==> src/rtl/fifo_word_serializer_if.sv <==
// FIFO read port plus valid/ready beat stream between the serializer and its neighbours.
interface fifo_word_serializer_if #(
  parameter int IN_WIDTH  = 32,
  parameter int OUT_WIDTH = 8
);
  logic                 fifo_empty;
  logic [IN_WIDTH-1:0]  fifo_rd_data;
  logic                 fifo_rd_en;
  logic                 out_valid;
  logic [OUT_WIDTH-1:0] out_data;
  logic                 out_last;
  logic                 out_ready;

  modport master (
    input  fifo_empty, fifo_rd_data, out_ready,
    output fifo_rd_en, out_valid, out_data, out_last
  );

  modport slave (
    output fifo_empty, fifo_rd_data, out_ready,
    input  fifo_rd_en, out_valid, out_data, out_last
  );
endinterface

==> src/rtl/fifo_word_serializer.sv <==
// Pops FIFO words and emits them LSB-slice first as OUT_WIDTH beats, framing every
// FRAME_WORDS words with out_last. Reload happens on the last-beat handshake for zero bubbles.
module fifo_word_serializer #(
  parameter int IN_WIDTH    = 32,
  parameter int OUT_WIDTH   = 8,
  parameter int FRAME_WORDS = 4
) (
  input  logic clk,
  input  logic rst,
  input  logic i_enable,
  output logic o_busy,
  fifo_word_serializer_if.master bus
);
  localparam int BEATS  = IN_WIDTH / OUT_WIDTH;
  localparam int BEAT_W = $clog2(BEATS);
  localparam int WORD_W = (FRAME_WORDS > 1) ? $clog2(FRAME_WORDS) : 1;

  if ((IN_WIDTH % OUT_WIDTH) != 0 || BEATS < 2 || FRAME_WORDS < 1) begin : g_bad_params
    $error("fifo_word_serializer: illegal parameter combination");
  end

  typedef enum logic {S_IDLE, S_SHIFT} state_t;

  state_t              r_state, w_state_nxt;
  logic [IN_WIDTH-1:0] r_shift, w_shift_nxt;
  logic [BEAT_W-1:0]   r_beat_cnt, w_beat_cnt_nxt;
  logic [WORD_W-1:0]   r_word_cnt, w_word_cnt_nxt;

  logic w_valid, w_accept, w_last_beat, w_last_word, w_take, w_pop;

  assign w_valid     = (r_state == S_SHIFT);
  assign w_accept    = w_valid && bus.out_ready;
  assign w_last_beat = (r_beat_cnt == BEAT_W'(BEATS - 1));
  assign w_last_word = (r_word_cnt == WORD_W'(FRAME_WORDS - 1));
  assign w_take      = (r_state == S_IDLE) || (w_accept && w_last_beat);
  // rst gating keeps the pop request quiet while the block is held in reset.
  assign w_pop       = w_take && i_enable && !bus.fifo_empty && !rst;

  always_comb begin
    w_state_nxt    = r_state;
    w_shift_nxt    = r_shift;
    w_beat_cnt_nxt = r_beat_cnt;
    w_word_cnt_nxt = r_word_cnt;
    if (w_accept) begin
      if (!w_last_beat) begin
        w_shift_nxt    = r_shift >> OUT_WIDTH;
        w_beat_cnt_nxt = r_beat_cnt + 1'b1;
      end else begin
        w_word_cnt_nxt = w_last_word ? '0 : r_word_cnt + 1'b1;
        w_state_nxt    = S_IDLE;
      end
    end
    // A pop overrides the drain-to-idle above, giving back-to-back words.
    if (w_pop) begin
      w_shift_nxt    = bus.fifo_rd_data;
      w_beat_cnt_nxt = '0;
      w_state_nxt    = S_SHIFT;
    end
  end

  always_ff @(posedge clk or posedge rst) begin
    if (rst) begin
      r_state    <= S_IDLE;
      r_shift    <= '0;
      r_beat_cnt <= '0;
      r_word_cnt <= '0;
    end else begin
      r_state    <= w_state_nxt;
      r_shift    <= w_shift_nxt;
      r_beat_cnt <= w_beat_cnt_nxt;
      r_word_cnt <= w_word_cnt_nxt;
    end
  end

  assign bus.fifo_rd_en = w_pop;
  assign bus.out_valid  = w_valid;
  assign bus.out_data   = r_shift[OUT_WIDTH-1:0];
  assign bus.out_last   = w_valid && w_last_beat && w_last_word;
  assign o_busy         = w_valid;
endmodule
==> src/flat_wrapper.sv <==
// flat-port wrapper written by rule: the top's interface ports become plain ports
module fifo_word_serializer_flat 
#(
  parameter int IN_WIDTH    = 32,
  parameter int OUT_WIDTH   = 8,
  parameter int FRAME_WORDS = 4
)
  (clk, rst, i_enable, o_busy, bus_fifo_empty, bus_fifo_rd_data, bus_out_ready, bus_fifo_rd_en, bus_out_valid, bus_out_data, bus_out_last);
  fifo_word_serializer_if #(.IN_WIDTH(IN_WIDTH), .OUT_WIDTH(OUT_WIDTH)) bus_i ();
  input  logic clk;
  input  logic rst;
  input  logic i_enable;
  output logic o_busy;
  input wire logic [$bits(bus_i.fifo_empty)-1:0] bus_fifo_empty;
  input wire logic [$bits(bus_i.fifo_rd_data)-1:0] bus_fifo_rd_data;
  input wire logic [$bits(bus_i.out_ready)-1:0] bus_out_ready;
  output wire logic [$bits(bus_i.fifo_rd_en)-1:0] bus_fifo_rd_en;
  output wire logic [$bits(bus_i.out_valid)-1:0] bus_out_valid;
  output wire logic [$bits(bus_i.out_data)-1:0] bus_out_data;
  output wire logic [$bits(bus_i.out_last)-1:0] bus_out_last;
  assign bus_i.fifo_empty = bus_fifo_empty;
  assign bus_i.fifo_rd_data = bus_fifo_rd_data;
  assign bus_i.out_ready = bus_out_ready;
  assign bus_fifo_rd_en = bus_i.fifo_rd_en;
  assign bus_out_valid = bus_i.out_valid;
  assign bus_out_data = bus_i.out_data;
  assign bus_out_last = bus_i.out_last;
  fifo_word_serializer #(.IN_WIDTH(IN_WIDTH), .OUT_WIDTH(OUT_WIDTH), .FRAME_WORDS(FRAME_WORDS)) u_core (.clk(clk), .rst(rst), .i_enable(i_enable), .o_busy(o_busy), .bus(bus_i));
endmodule
==> config.mk <==
export PLATFORM = asap7
export DESIGN_NAME = fifo_word_serializer_flat
export DESIGN_NICKNAME = d
export VERILOG_FILES = /design/src/rtl/fifo_word_serializer_if.sv /design/src/rtl/fifo_word_serializer.sv /design/src/flat_wrapper.sv
export SDC_FILE = /design/constraint.sdc
export NUM_CORES = 1
export LEC_CHECK = 0
export CAP_MARGIN = 5
export CELL_PAD_IN_SITES_DETAIL_PLACEMENT = 1
export CELL_PAD_IN_SITES_GLOBAL_PLACEMENT = 2
export CORE_ASPECT_RATIO = 1.4
export CORE_UTILIZATION = 42
export CORNER = BC
export DETAILED_ROUTE_END_ITERATION = 6
export DONT_BUFFER_PORTS = 1
export PLACE_DENSITY = 0.86
export SYNTH_ARGS = -nofsm -noshare
export SYNTH_HDL_FRONTEND = slang
export SYNTH_SLANG_ARGS = --single-unit
export TNS_END_PERCENT = 30
==> constraint.sdc <==
# times in ps, capacitances in fF
create_clock -name clk -period 275 [get_ports clk]
set_clock_uncertainty 20 [all_clocks]
set_input_delay 27.5 -clock clk [delete_from_list [all_inputs] [get_ports clk]]
set_output_delay 27.5 -clock clk [all_outputs]
set_load 5 [all_outputs]
Word level (Yosys, flattened, before mapping)
Cells that the tools add are included.

Register bits after elaboration: 37. Bits in latches: 0. Bits in writable memories: 0. ROM bits: 0. Input bits: 37. Output and inout port bits: 12. Logic and storage cells: 35. Memories: 0.

$add $sub $neg: 2. Multipliers: 0. Div/mod/pow operators: 0. $lt $le $gt $ge: 0. Equality and inequality tests: 3. Shift-type cells: 0. Multiplexer cells: 10. Bitwise operators: 1. Reductions and logical operators: 15.

Operators with widths (number): 32-bit two-way mux (3); 2-bit two-way mux (4); 1-bit logical AND (7); 2-bit AND reduction (3); 2-bit by 1-bit adder with 2-bit output (second input constant) (2); 2-bit equality test (second input constant) (2); 2-bit nonzero test (2); 1-bit two-way mux (3); 1-bit zero test (2); 2-bit inequality test (second input constant) (1); 1-bit logical OR (1); 1-bit NOT (1).

Logic depth before layout (Yosys ltp)
Gate-level depths: netlist of the first run.

Depth after elaboration: 8. Depth in mapped cells: 6. Mapped depth without buffers: 5.

Least setup slack after synthesis of the first run
OpenSTA, ideal clock, no wires.

Path type: in2reg. Start: in rst. End: reg u_core.r_shift[20]. Setup time: 14.8 ps. Arrival: 171.3 ps. Data required time: 240.2 ps. Slack: 69.0 ps. Stages: 5. Path buffers: 1. Path through: INVx2 -> AND3x4 -> OAI22x1 -> BUFx2 -> AO222x2.

Word-level cells in the longest chain between the ends: 4.

Ends and longest elaborated chain: start: declaration (line flat_wrapper.sv:11) `input logic rst;`; 1-bit zero test (*) (line fifo_word_serializer.sv:37) `assign w_pop = w_take && i_enable && !bus.fifo_empty && !rst;`; 1-bit logical AND (*) (line fifo_word_serializer.sv:37); 2-bit inequality test (no line) or 2-bit nonzero test (tied branches); 2-bit AND reduction (no line); end signal: assignment (line fifo_word_serializer.sv:69) `r_shift <= w_shift_nxt;`; end: declaration (line fifo_word_serializer.sv:25) `logic [IN_WIDTH-1:0] r_shift, w_shift_nxt;`.

Every way passes the cells marked *; elsewhere a longest branch is shown, timed or not. A chain may end at the register's enable or synchronous reset.

Worst setup path in the final report of the first run
Start: reg u_core.r_beat_cnt[1]. End: out bus_fifo_rd_en.

Word-level cells in the longest chain between the ends: 6.

Ends and longest elaborated chain: start: declaration (line fifo_word_serializer.sv:26) `logic [BEAT_W-1:0] r_beat_cnt, w_beat_cnt_nxt;`; start signal: assignment (line fifo_word_serializer.sv:70) `r_beat_cnt <= w_beat_cnt_nxt;`; 2-bit equality test (line fifo_word_serializer.sv:33) `assign w_last_beat = (r_beat_cnt == BEAT_W'(BEATS - 1));`; 1-bit logical AND (line fifo_word_serializer.sv:35) `assign w_take = (r_state == S_IDLE) || (w_accept && w_last_beat);`; 1-bit logical OR (line fifo_word_serializer.sv:35); 1-bit logical AND (3 in a row) (line fifo_word_serializer.sv:37); end: declaration (line flat_wrapper.sv:17) `output wire logic [$bits(bus_i.fifo_rd_en)-1:0] bus_fifo_rd_en;`.

Every way passes these cells.

==> results of run 1 <==
power by group:
group	total, µW	switching (µW)	internal [µW]
Clock	124	70.3	53.2
Combinational	469	228	241
Sequential	363	61.0	302
Total	955	359	596
flip-flops by register name (all words and copies together), names as in the netlist:
register / cells
u_core.r_beat_cnt: 2
u_core.bus.out_valid: 1
u_core.r_word_cnt: 2
u_core.r_shift: 32
worst max path at each step:
| stage | start | to |
|---|---|---|
| 2_1_floorplan | rst | u_core.r_shift[20] |
| 3_3_place_gp | u_core.bus.out_valid | u_core.r_shift[19] |
| 3_5_place_dp | u_core.bus.out_valid | u_core.r_shift[19] |
| 4_1_cts | u_core.bus.out_valid | bus_fifo_rd_en |
| 5_1_grt | u_core.r_beat_cnt[1] | bus_fifo_rd_en |
| 6_report | u_core.r_beat_cnt[1] | bus_fifo_rd_en |
layout make-up:
type	instances	area (µm²)	share of cell area
clock buffer	6	0.598	0.0162
tie	37	1.62	0.0439
multi-input combinational	62	8.91	0.242
timing repair buffer	106	7.74	0.210
tap	68	1.98	0.0538
clock inverter	2	0.146	0.00396
sequential	37	14.0	0.381
inverter	39	1.81	0.0491
what timing repair did:
| action | CTS | global route |
|---|---|---|
| endpoints found under the hold margin | 74 | 4 |
| gates resized for setup | 0 | 0 |
| setup endpoints to repair | 0 | 0 |
| setup buffers | 0 | 0 |
| hold buffers | 101 | 4 |
worst max-delay path, cell delays in order (launching register included):
cell         delay [ps]
DFFASRHQNx1          65
NOR2x2               21
AO21x2               37
NAND2x2              17
INVx3                27
synth_stat cells, types with 2 or more instances:
master,number,area share
DFFASRHQNx1,37,0.53
INVx1,36,0.059
AO222x2,23,0.15
BUFx2,13,0.035
AO21x1,11,0.036
AOI211x1,8,0.052
BUFx6f,4,0.022
BUFx3,3,0.0098
OAI22x1,3,0.016
AND3x1,2,0.0066
OA21x2,2,0.0076
OR5x1,2,0.0087
XOR2x2,2,0.012
routing by layer:
| metal | GRT usage | vias up | part of all wire |
|---|---|---|---|
| M1 | - | 778 | - |
| M2 | 0.152 | 1159 | 0.33 |
| M3 | 0.170 | 129 | 0.53 |
| M4 | 0.0246 | 23 | 0.089 |
| M5 | 0.0285 | 0 | 0.044 |
| M6 | 0 | 0 | 0 |
| M7 | 0 | - | 0 |
through the flow:
step | hold slack, ps | power [µW] | util
CTS | -3.12 | 949 | 0.594
detailed placement | 10.6 | 710 | 0.463
finish | 2.86 | 955 | 0.599
floorplan | 10.4 | 723 | -
global placement | 10.5 | 701 | 0.463
global route | 1.04 | 989 | 0.599
kinds of logic after synthesis:
family          count (synthesis)
simple gates                   10
flops                          37
xor+xnor                        3
buf+inv                        60
compound gates                 49
other cells                     1
layout by cell type, fill, tap and decap left out, drive strengths merged:
cell type | netlist | layout
BUF | 21 | 112
NOR2 | 2 | 2
OAI22 | 3 | 3
DFFASRHQN | 37 | 37
AOI211 | 8 | 8
XOR2 | 2 | 2
AO21 | 12 | 12
INV | 39 | 41
OA21 | 2 | 2
TIEHI | 1 | 37
AO222 | 23 | 23
OR5 | 2 | 2
OR4 | 1 | 1
AND3 | 3 | 3
XNOR2 | 1 | 1
NAND2 | 2 | 2
OA211 | 1 | 1
==> impl_metrics.toml, run 1 <==
[synthesis]
syn_area_um2 = 26.7
synth_area_per_cell_um2 = 0.167
ys_types = 27
yosys.area_share.xor_xnor = 0.0180
ys_seq_elements = 37
post_synth_and_or_nand_nor_area_fraction = 0.0442
synth-adder-area-share = 0
ys_seq_area_frac = 0.525
ys.warnings.count = 1
synthFlopType = "DFFASRHQNx1"
synth_comb_area_leader = "compound AO/OA/AOI/OAI gates"
synth_compound_area_frac = 0.271
async_flop_share = 1.00
syn_inst = 160

[timing]
finalSetupViolations = 0
fin_ws_ps = 15.3
fin_tns_setup_ps = 0
finalHoldViolCount = 0
relSlewSlack = 0.629
finalMaxSlewViolations = 0
min_period_ps = 260
finalCritPeriodShare = 0.944
worstMarginPinSlew_ps = 119
rsz0062_at_grt = "no"
fmax_ghz = 3.85

[placement]
dpl_cell_area_um2 = 28.4
port_buffers = 0
hpwl_um = 356
place_inst = 244
routabilityCongestion = 0.546
post-place-ws_ps = 42.6

[clock_tree]
clkSinkCount = 37
cts_buffers = 5
insertion_delay_ps = 39
ctsRootBufferMaster = "BUFx2"
cts_tree = "built"
cts_htree_levels = 2
cts_buffer_depth = 2
cts.clk_slew.worst_paths_ps = 27

[job]
maxCapViolations = 0

[floorplanning]
initial_utilization = 0.434
std_cell_rows = 34
fp.dieH_um = 11.4
die_area_um2 = 99.9
core_um2 = 61.5
die_w_um = 8.74
ios = 49

[cells_and_area]
area.growth.synth_to_final_pct = 38.0
stdcell_count = 357
antenna-diode-count = 0
final_area_um2 = 36.8
final_nets = 325
fill_cells = 467
drive_above_1_share = 0.519

[critical_path]
start_kind = "flop"
r2r-end = "u_core.r_shift[21]"
r2r-start = "u_core.bus.out_valid"
required_ps = 228
end_kind = "output pin"
critPathArrivalTime_ps = 212
worst-path-max-fanout = 32
rr_worst_depth = 4
crit_type = "flop to output pin"
rrSetupSlack_ps = 21

[power]
leakage_uw = 0.0154
p_per_area_mw_per_mm2 = 25900
vdd_drop_max_v = 0.00562

[worst_hold_path]
holdPathStages = 4
holdCritPathClass = "primary input to flop"
min_to = "u_core.r_shift[25]"
hold_path_startpoint = "bus_fifo_rd_data[25]"

[routing]
wl_per_cell_um = 1.73
drt_iter0_drc = 64
route.m4.wl_um = 55
ant_nets = 0
drc = 0
first_pass_iters = 4
wl_m2_um = 203
vias_per_cell = 5.85
totalWireLength_um = 616
wl_m3_um = 329
via_count = 2089

[global_route]
grt_max_degree = 38
overflow = 0
grt_usage = 0.0771
first_global_vias = 2064
grt_pass1_wl_um = 982

[status]
status = "finished, final reports clean"
(Power assumes the default switching activity.)
==> run 2: changes to the inputs <==
==> constraint.sdc (replaced) <==
# times in ps, capacitances in fF
create_clock -name clk -period 275 [get_ports clk]
set_clock_uncertainty 20 [all_clocks]
set_input_delay 0 -clock clk [delete_from_list [all_inputs] [get_ports clk]]
set_output_delay 0 -clock clk [all_outputs]
set_load 5 [all_outputs]
==> run 2 against run 1 <==
- routed wire length up 56%
- sequential power grew 2%
- final cell count is 22% higher
==> impl_metrics.toml, run 2 (synthesis gave the netlist of run 1 again) <==
[floorplanning]
die_area_um2 = 99.9
ios = 49
core_um2 = 61.5
die_w_um = 8.74
initial_utilization = 0.434
std_cell_rows = 34
fp.dieH_um = 11.4

[global_route]
grt_usage = 0.0797
overflow = 0
grt_pass1_wl_mm = 1.03
first_global_vias = 2096
grt_max_degree = 38

[critical_path]
crit_top_cell = "BUFx2"
cp_slowest_cell = "DFFASRHQNx1"
worst-path-max-fanout = 32
end_kind = "flop"
crit_path_cell_trace = "INVx5 > OA211x2 > AOI211x1 > AO21x1 > BUFx2 > BUFx2"
crit_type = "flop to flop"
required_ps = 282
start_kind = "flop"
crit_path_max_incr_delay_ps = 78
critPathArrivalTime_ps = 276

[timing]
min_period_ps = 269
rsz0062_at_grt = "no"
relSlewSlack = 0.622
worstMarginPinSlew_ps = 121
fin_tns_setup_ps = 0
finalMaxSlewViolations = 0
finalSetupViolations = 0
finalCritPeriodShare = 0.978
finalHoldViolCount = 0
fmax_ghz = 3.72

[power]
power_frac_seq = 0.349
switching_share = 0.378
internal_power_uw = 659
power.total_uw = 1060
leakage_uw = 0.0191
p_comb_frac = 0.508
pwr-share-clk = 0.143
vdd_drop_max_v = 0.00587
power.switching_uw = 401
p_per_area_mw_per_mm2 = 24800

[clock_tree]
hold_buffers = 102
cts_buffers = 5
postCtsSetupBuffers = 0
insertion_delay_ps = 39
cts_tree = "built"
cts.clk_slew.worst_paths_ps = 25
cts_htree_levels = 2
ctsRootBufferMaster = "BUFx2"
post_cts_resized = 0
cts_buffer_depth = 2
clkSinkCount = 37

[placement]
dpl_cell_area_um2 = 28.4
place_inst = 244
port_buffers = 0
hpwl_um = 374
routabilityCongestion = 0.546

[cells_and_area]
antenna-diode-count = 0
top_regs = "u_core.r_shift: 32 flops, u_core.r_beat_cnt: 2 flops, u_core.r_word_cnt: 2 flops"
fill_cells = 526
drive_above_1_share = 0.621
final_area_um2 = 42.7
top_register = "u_core.r_shift"
largest_register_ffs = 32
final_nets = 403
area.growth.synth_to_final_pct = 60.0
final_common_cell = "BUFx2"
final_cell_mix = "188 x BUFx2, 37 x DFFASRHQNx1, 37 x TIEHIx1"
stdcell_count = 435

[routing]
route.m4.wl_um = 90
drc = 0
drt_iter0_drc = 62
wl_per_cell_um = 2.21
ant_nets = 0
totalWireLength_um = 962
vias_per_cell = 6.04
first_pass_iters = 3
wl_m2_um = 269
wl_m3_um = 548
via_count = 2628

[job]
maxCapViolations = 0

[worst_hold_path]
holdCritPathClass = "primary input to asynchronous set/reset pin"

[status]
status = "finished, final reports clean"
run 2: metrics by stage:
stage                      util  worst slack, ps  hold WS [ps]
after floorplan               -             84.4         -17.1
after global placement    0.463             44.9         -17.0
after detailed placement  0.463             41.3         -16.9
after CTS                 0.599             24.4         -42.4
after global routing      0.695             1.45          2.26
final                     0.695             5.95          1.43
run 2: final cells by class:
| class | instances | area (µm²) | area share |
|---|---|---|---|
| Clock buffer | 8 | 0.948 | 0.0222 |
| Inverter | 39 | 1.81 | 0.0423 |
| Multi-Input combinational cell | 62 | 8.91 | 0.209 |
| Sequential cell | 37 | 14.0 | 0.328 |
| Tap cell | 68 | 1.98 | 0.0464 |
| Tie cell | 37 | 1.62 | 0.0379 |
| Timing Repair Buffer | 184 | 13.4 | 0.314 |
run 2: critical path: cells and delay by family (launching register included):
kind,cells,cell delay (ps)
flip-flops,1,78
buffers and inverters,3,46
AO/OA/AOI/OAI,3,102
run 2: worst paths after layout:
kind,slack [ps],depth (start not counted),endpoint,start
min in group clk,3,6,u_core.r_shift[23],bus_fifo_rd_data[23]
worst min register to register,32,1,u_core.r_word_cnt[1],u_core.r_word_cnt[1]
worst min-delay path,1,5,u_core.r_shift[3],rst
worst max register to register,6,6,u_core.r_shift[30],u_core.bus.out_valid
max in group asynchronous,206,5,u_core.r_shift[19],rst
worst max-delay path,6,6,u_core.r_shift[30],u_core.bus.out_valid
run 2: routing by layer:
layer / global-route usage / vias to the layer above / share of wire
M7: 0 / - / 0
M6: 0 / 0 / 0
M5: 0.0261 / 0 / 0.055
M4: 0.0254 / 41 / 0.094
M3: 0.176 / 200 / 0.57
M2: 0.160 / 1453 / 0.28
M1: - / 934 / -
run 2: power groups by stage:
stage | combinational (µW) | clock, µW | sequential, µW
3_3_place_gp | 336 | 0 | 366
5_1_grt | 557 | 157 | 373
3_5_place_dp | 343 | 0 | 369
4_1_cts | 447 | 149 | 364
2_1_floorplan | 370 | 0 | 352
6_report | 539 | 152 | 370
==> run 3: changes to the inputs <==
--- a/config.mk
+++ b/config.mk
@@ -9,11 +9,12 @@
 export CELL_PAD_IN_SITES_DETAIL_PLACEMENT = 1
 export CELL_PAD_IN_SITES_GLOBAL_PLACEMENT = 2
 export CORE_ASPECT_RATIO = 1.4
-export CORE_UTILIZATION = 42
+export CORE_UTILIZATION = 40
 export CORNER = BC
 export DETAILED_ROUTE_END_ITERATION = 6
 export DONT_BUFFER_PORTS = 1
-export PLACE_DENSITY = 0.86
+export HOLD_SLACK_MARGIN = 12.0
+export PLACE_DENSITY = 0.83
 export SYNTH_ARGS = -nofsm -noshare
 export SYNTH_HDL_FRONTEND = slang
 export SYNTH_SLANG_ARGS = --single-unit
==> run 3 against run 2 <==
- the run now ends with hold timing unresolved
- routed wire length grew 2.8%
- clock power is essentially flat
- global-route usage shrank 0.092 points
- count of clock-buffer cells in the layout is the same
- maximum frequency grew 0.43%
- non-clock buffer count grew 22
- sequential cell count is the same
- combinational power shrank 5.4%
- via count grew 2.9%
- register-to-register slack is essentially flat
- total power shrank 2.8%
- critical path type unchanged
- highest routed layer unchanged
==> impl_metrics.toml, run 3 (synthesis gave the netlist of run 1 again) <==
[critical_path]
rrSetupSlack_ps = 7
end_kind = "flop"
worst-path-max-fanout = 32
critical-path-top-delay-family = "compound AO/OA/AOI/OAI gates"
required_ps = 291
cp_slowest_cell = "DFFASRHQNx1"
crit_path_cell_trace = "NOR2x2 > AO21x2 > NAND2x2 > INVx3 > AO222x2 > BUFx2"
path_buf_inv = 2
crit_type = "flop to flop"
critPathArrivalTime_ps = 284
start_kind = "flop"
crit_path_max_incr_delay_ps = 67

[cells_and_area]
stdcell_count = 459
final_common_cell = "BUFx2"
top_regs = "u_core.r_shift: 32 flops, u_core.r_beat_cnt: 2 flops, u_core.r_word_cnt: 2 flops"
final_cell_mix = "210 x BUFx2, 37 x DFFASRHQNx1, 37 x TIEHIx1"
area.growth.synth_to_final_pct = 66.1
fill_cells = 564
top_register = "u_core.r_shift"
final_nets = 425
drive_above_1_share = 0.643
antenna-diode-count = 0
largest_register_ffs = 32

[placement]
port_buffers = 0
routabilityCongestion = 0.575
hpwl_um = 385
post-place-ws_ps = 41.0
place_inst = 247

[clock_tree]
cts.clk_slew.worst_paths_ps = 29
cts_tree = "built"
cts_buffer_depth = 2
insertion_delay_ps = 41
ctsRootBufferMaster = "BUFx2"
post_cts_resized = 0
postCtsSetupBuffers = 0
hold_buffers = 103
clkSinkCount = 37
cts_buffers = 5
cts_htree_levels = 2

[timing]
finalMaxSlewViolations = 0
fin_ws_ps = 7.10
rsz0062_at_grt = "no"
fmax_ghz = 3.73
finalCritPeriodShare = 0.974
finalSetupViolations = 0
worstMarginPinSlew_ps = 119
fin_tns_setup_ps = 0
relSlewSlack = 0.628
finalHoldViolCount = 6
min_period_ps = 268
whs_ps = -5.30

[status]
failed_checks = "hold timing"
status = "complete, but fails checks"

[routing]
wl_m3_um = 586
route.m4.wl_um = 86
drt_iter0_drc = 75
wl_per_cell_um = 2.15
first_pass_iters = 4
via_count = 2705
drc = 0
totalWireLength_um = 989
vias_per_cell = 5.89
ant_nets = 0
wl_m2_um = 284

[global_route]
grt_pass1_wl_mm = 1.03
grt_usage = 0.0788
grt-busiest-layer = "M3"
grt_use_m4 = 0.0299
overflow = 0
first_global_vias = 2181
gr-usage-m3 = 0.187
grt_max_degree = 38
use_m2 = 0.143

[power]
power.total_uw = 1030
vdd_drop_max_v = 0.00518
leakage_uw = 0.0200
p_per_area_mw_per_mm2 = 23200

[worst_hold_path]
holdCritPathClass = "primary input to flop"

[floorplanning]
core_um2 = 64.8
initial_utilization = 0.412
ios = 49
fp.dieH_um = 11.7
std_cell_rows = 35
die_w_um = 8.90
die_area_um2 = 104

[job]
maxCapViolations = 0
-- run 3: tightest hold or removal path: stages --
cell and delay [ps]:
BUFx2 11, BUFx2 12, BUFx2 12, AO222x2 19, BUFx2 13
-- run 3: cell type report --
class	instances	area [µm²]	share of cell area
Timing Repair Buffer	206	15.0	0.339
Sequential cell	37	14.0	0.316
Multi-Input combinational cell	62	8.91	0.201
Tap cell	70	2.04	0.0460
Inverter	39	1.81	0.0408
Tie cell	37	1.62	0.0365
Clock buffer	8	0.904	0.0204
-- run 3: routing by layer --
metal,part of all wire,up-vias
M1,-,978
M2,0.29,1488
M3,0.59,203
M4,0.087,36
M5,0.032,0
M6,0,0
M7,0,-
-- run 3: power by group --
part / switching, µW / total (µW) / internal, µW
clock: 70.9 / 149 / 78.1
sequential: 69.4 / 371 / 302
combinational: 257 / 510 / 253
total: 397 / 1030 / 633
-- run 3: worst paths after layout --
check,to,cells past startpoint,startpoint
setup / recovery,u_core.r_shift[22],6,u_core.r_beat_cnt[1]
hold / removal,u_core.r_shift[1],5,bus_fifo_rd_data[1]
setup reg to reg,u_core.r_shift[22],6,u_core.r_beat_cnt[1]
hold reg to reg,u_core.r_shift[15],2,u_core.r_shift[23]
max in group asynchronous,u_core.r_shift[9],6,rst
min in group asynchronous,u_core.r_shift[28],6,rst
-- run 3: through the flow --
| stage | utilization | cell area, µm² |
|---|---|---|
| after floorplan | - | 28.3 |
| after global placement | 0.441 | 28.6 |
| after detailed placement | 0.441 | 28.6 |
| after CTS | 0.571 | 37.0 |
| after global routing | 0.684 | 44.4 |
| final | 0.684 | 44.4 |
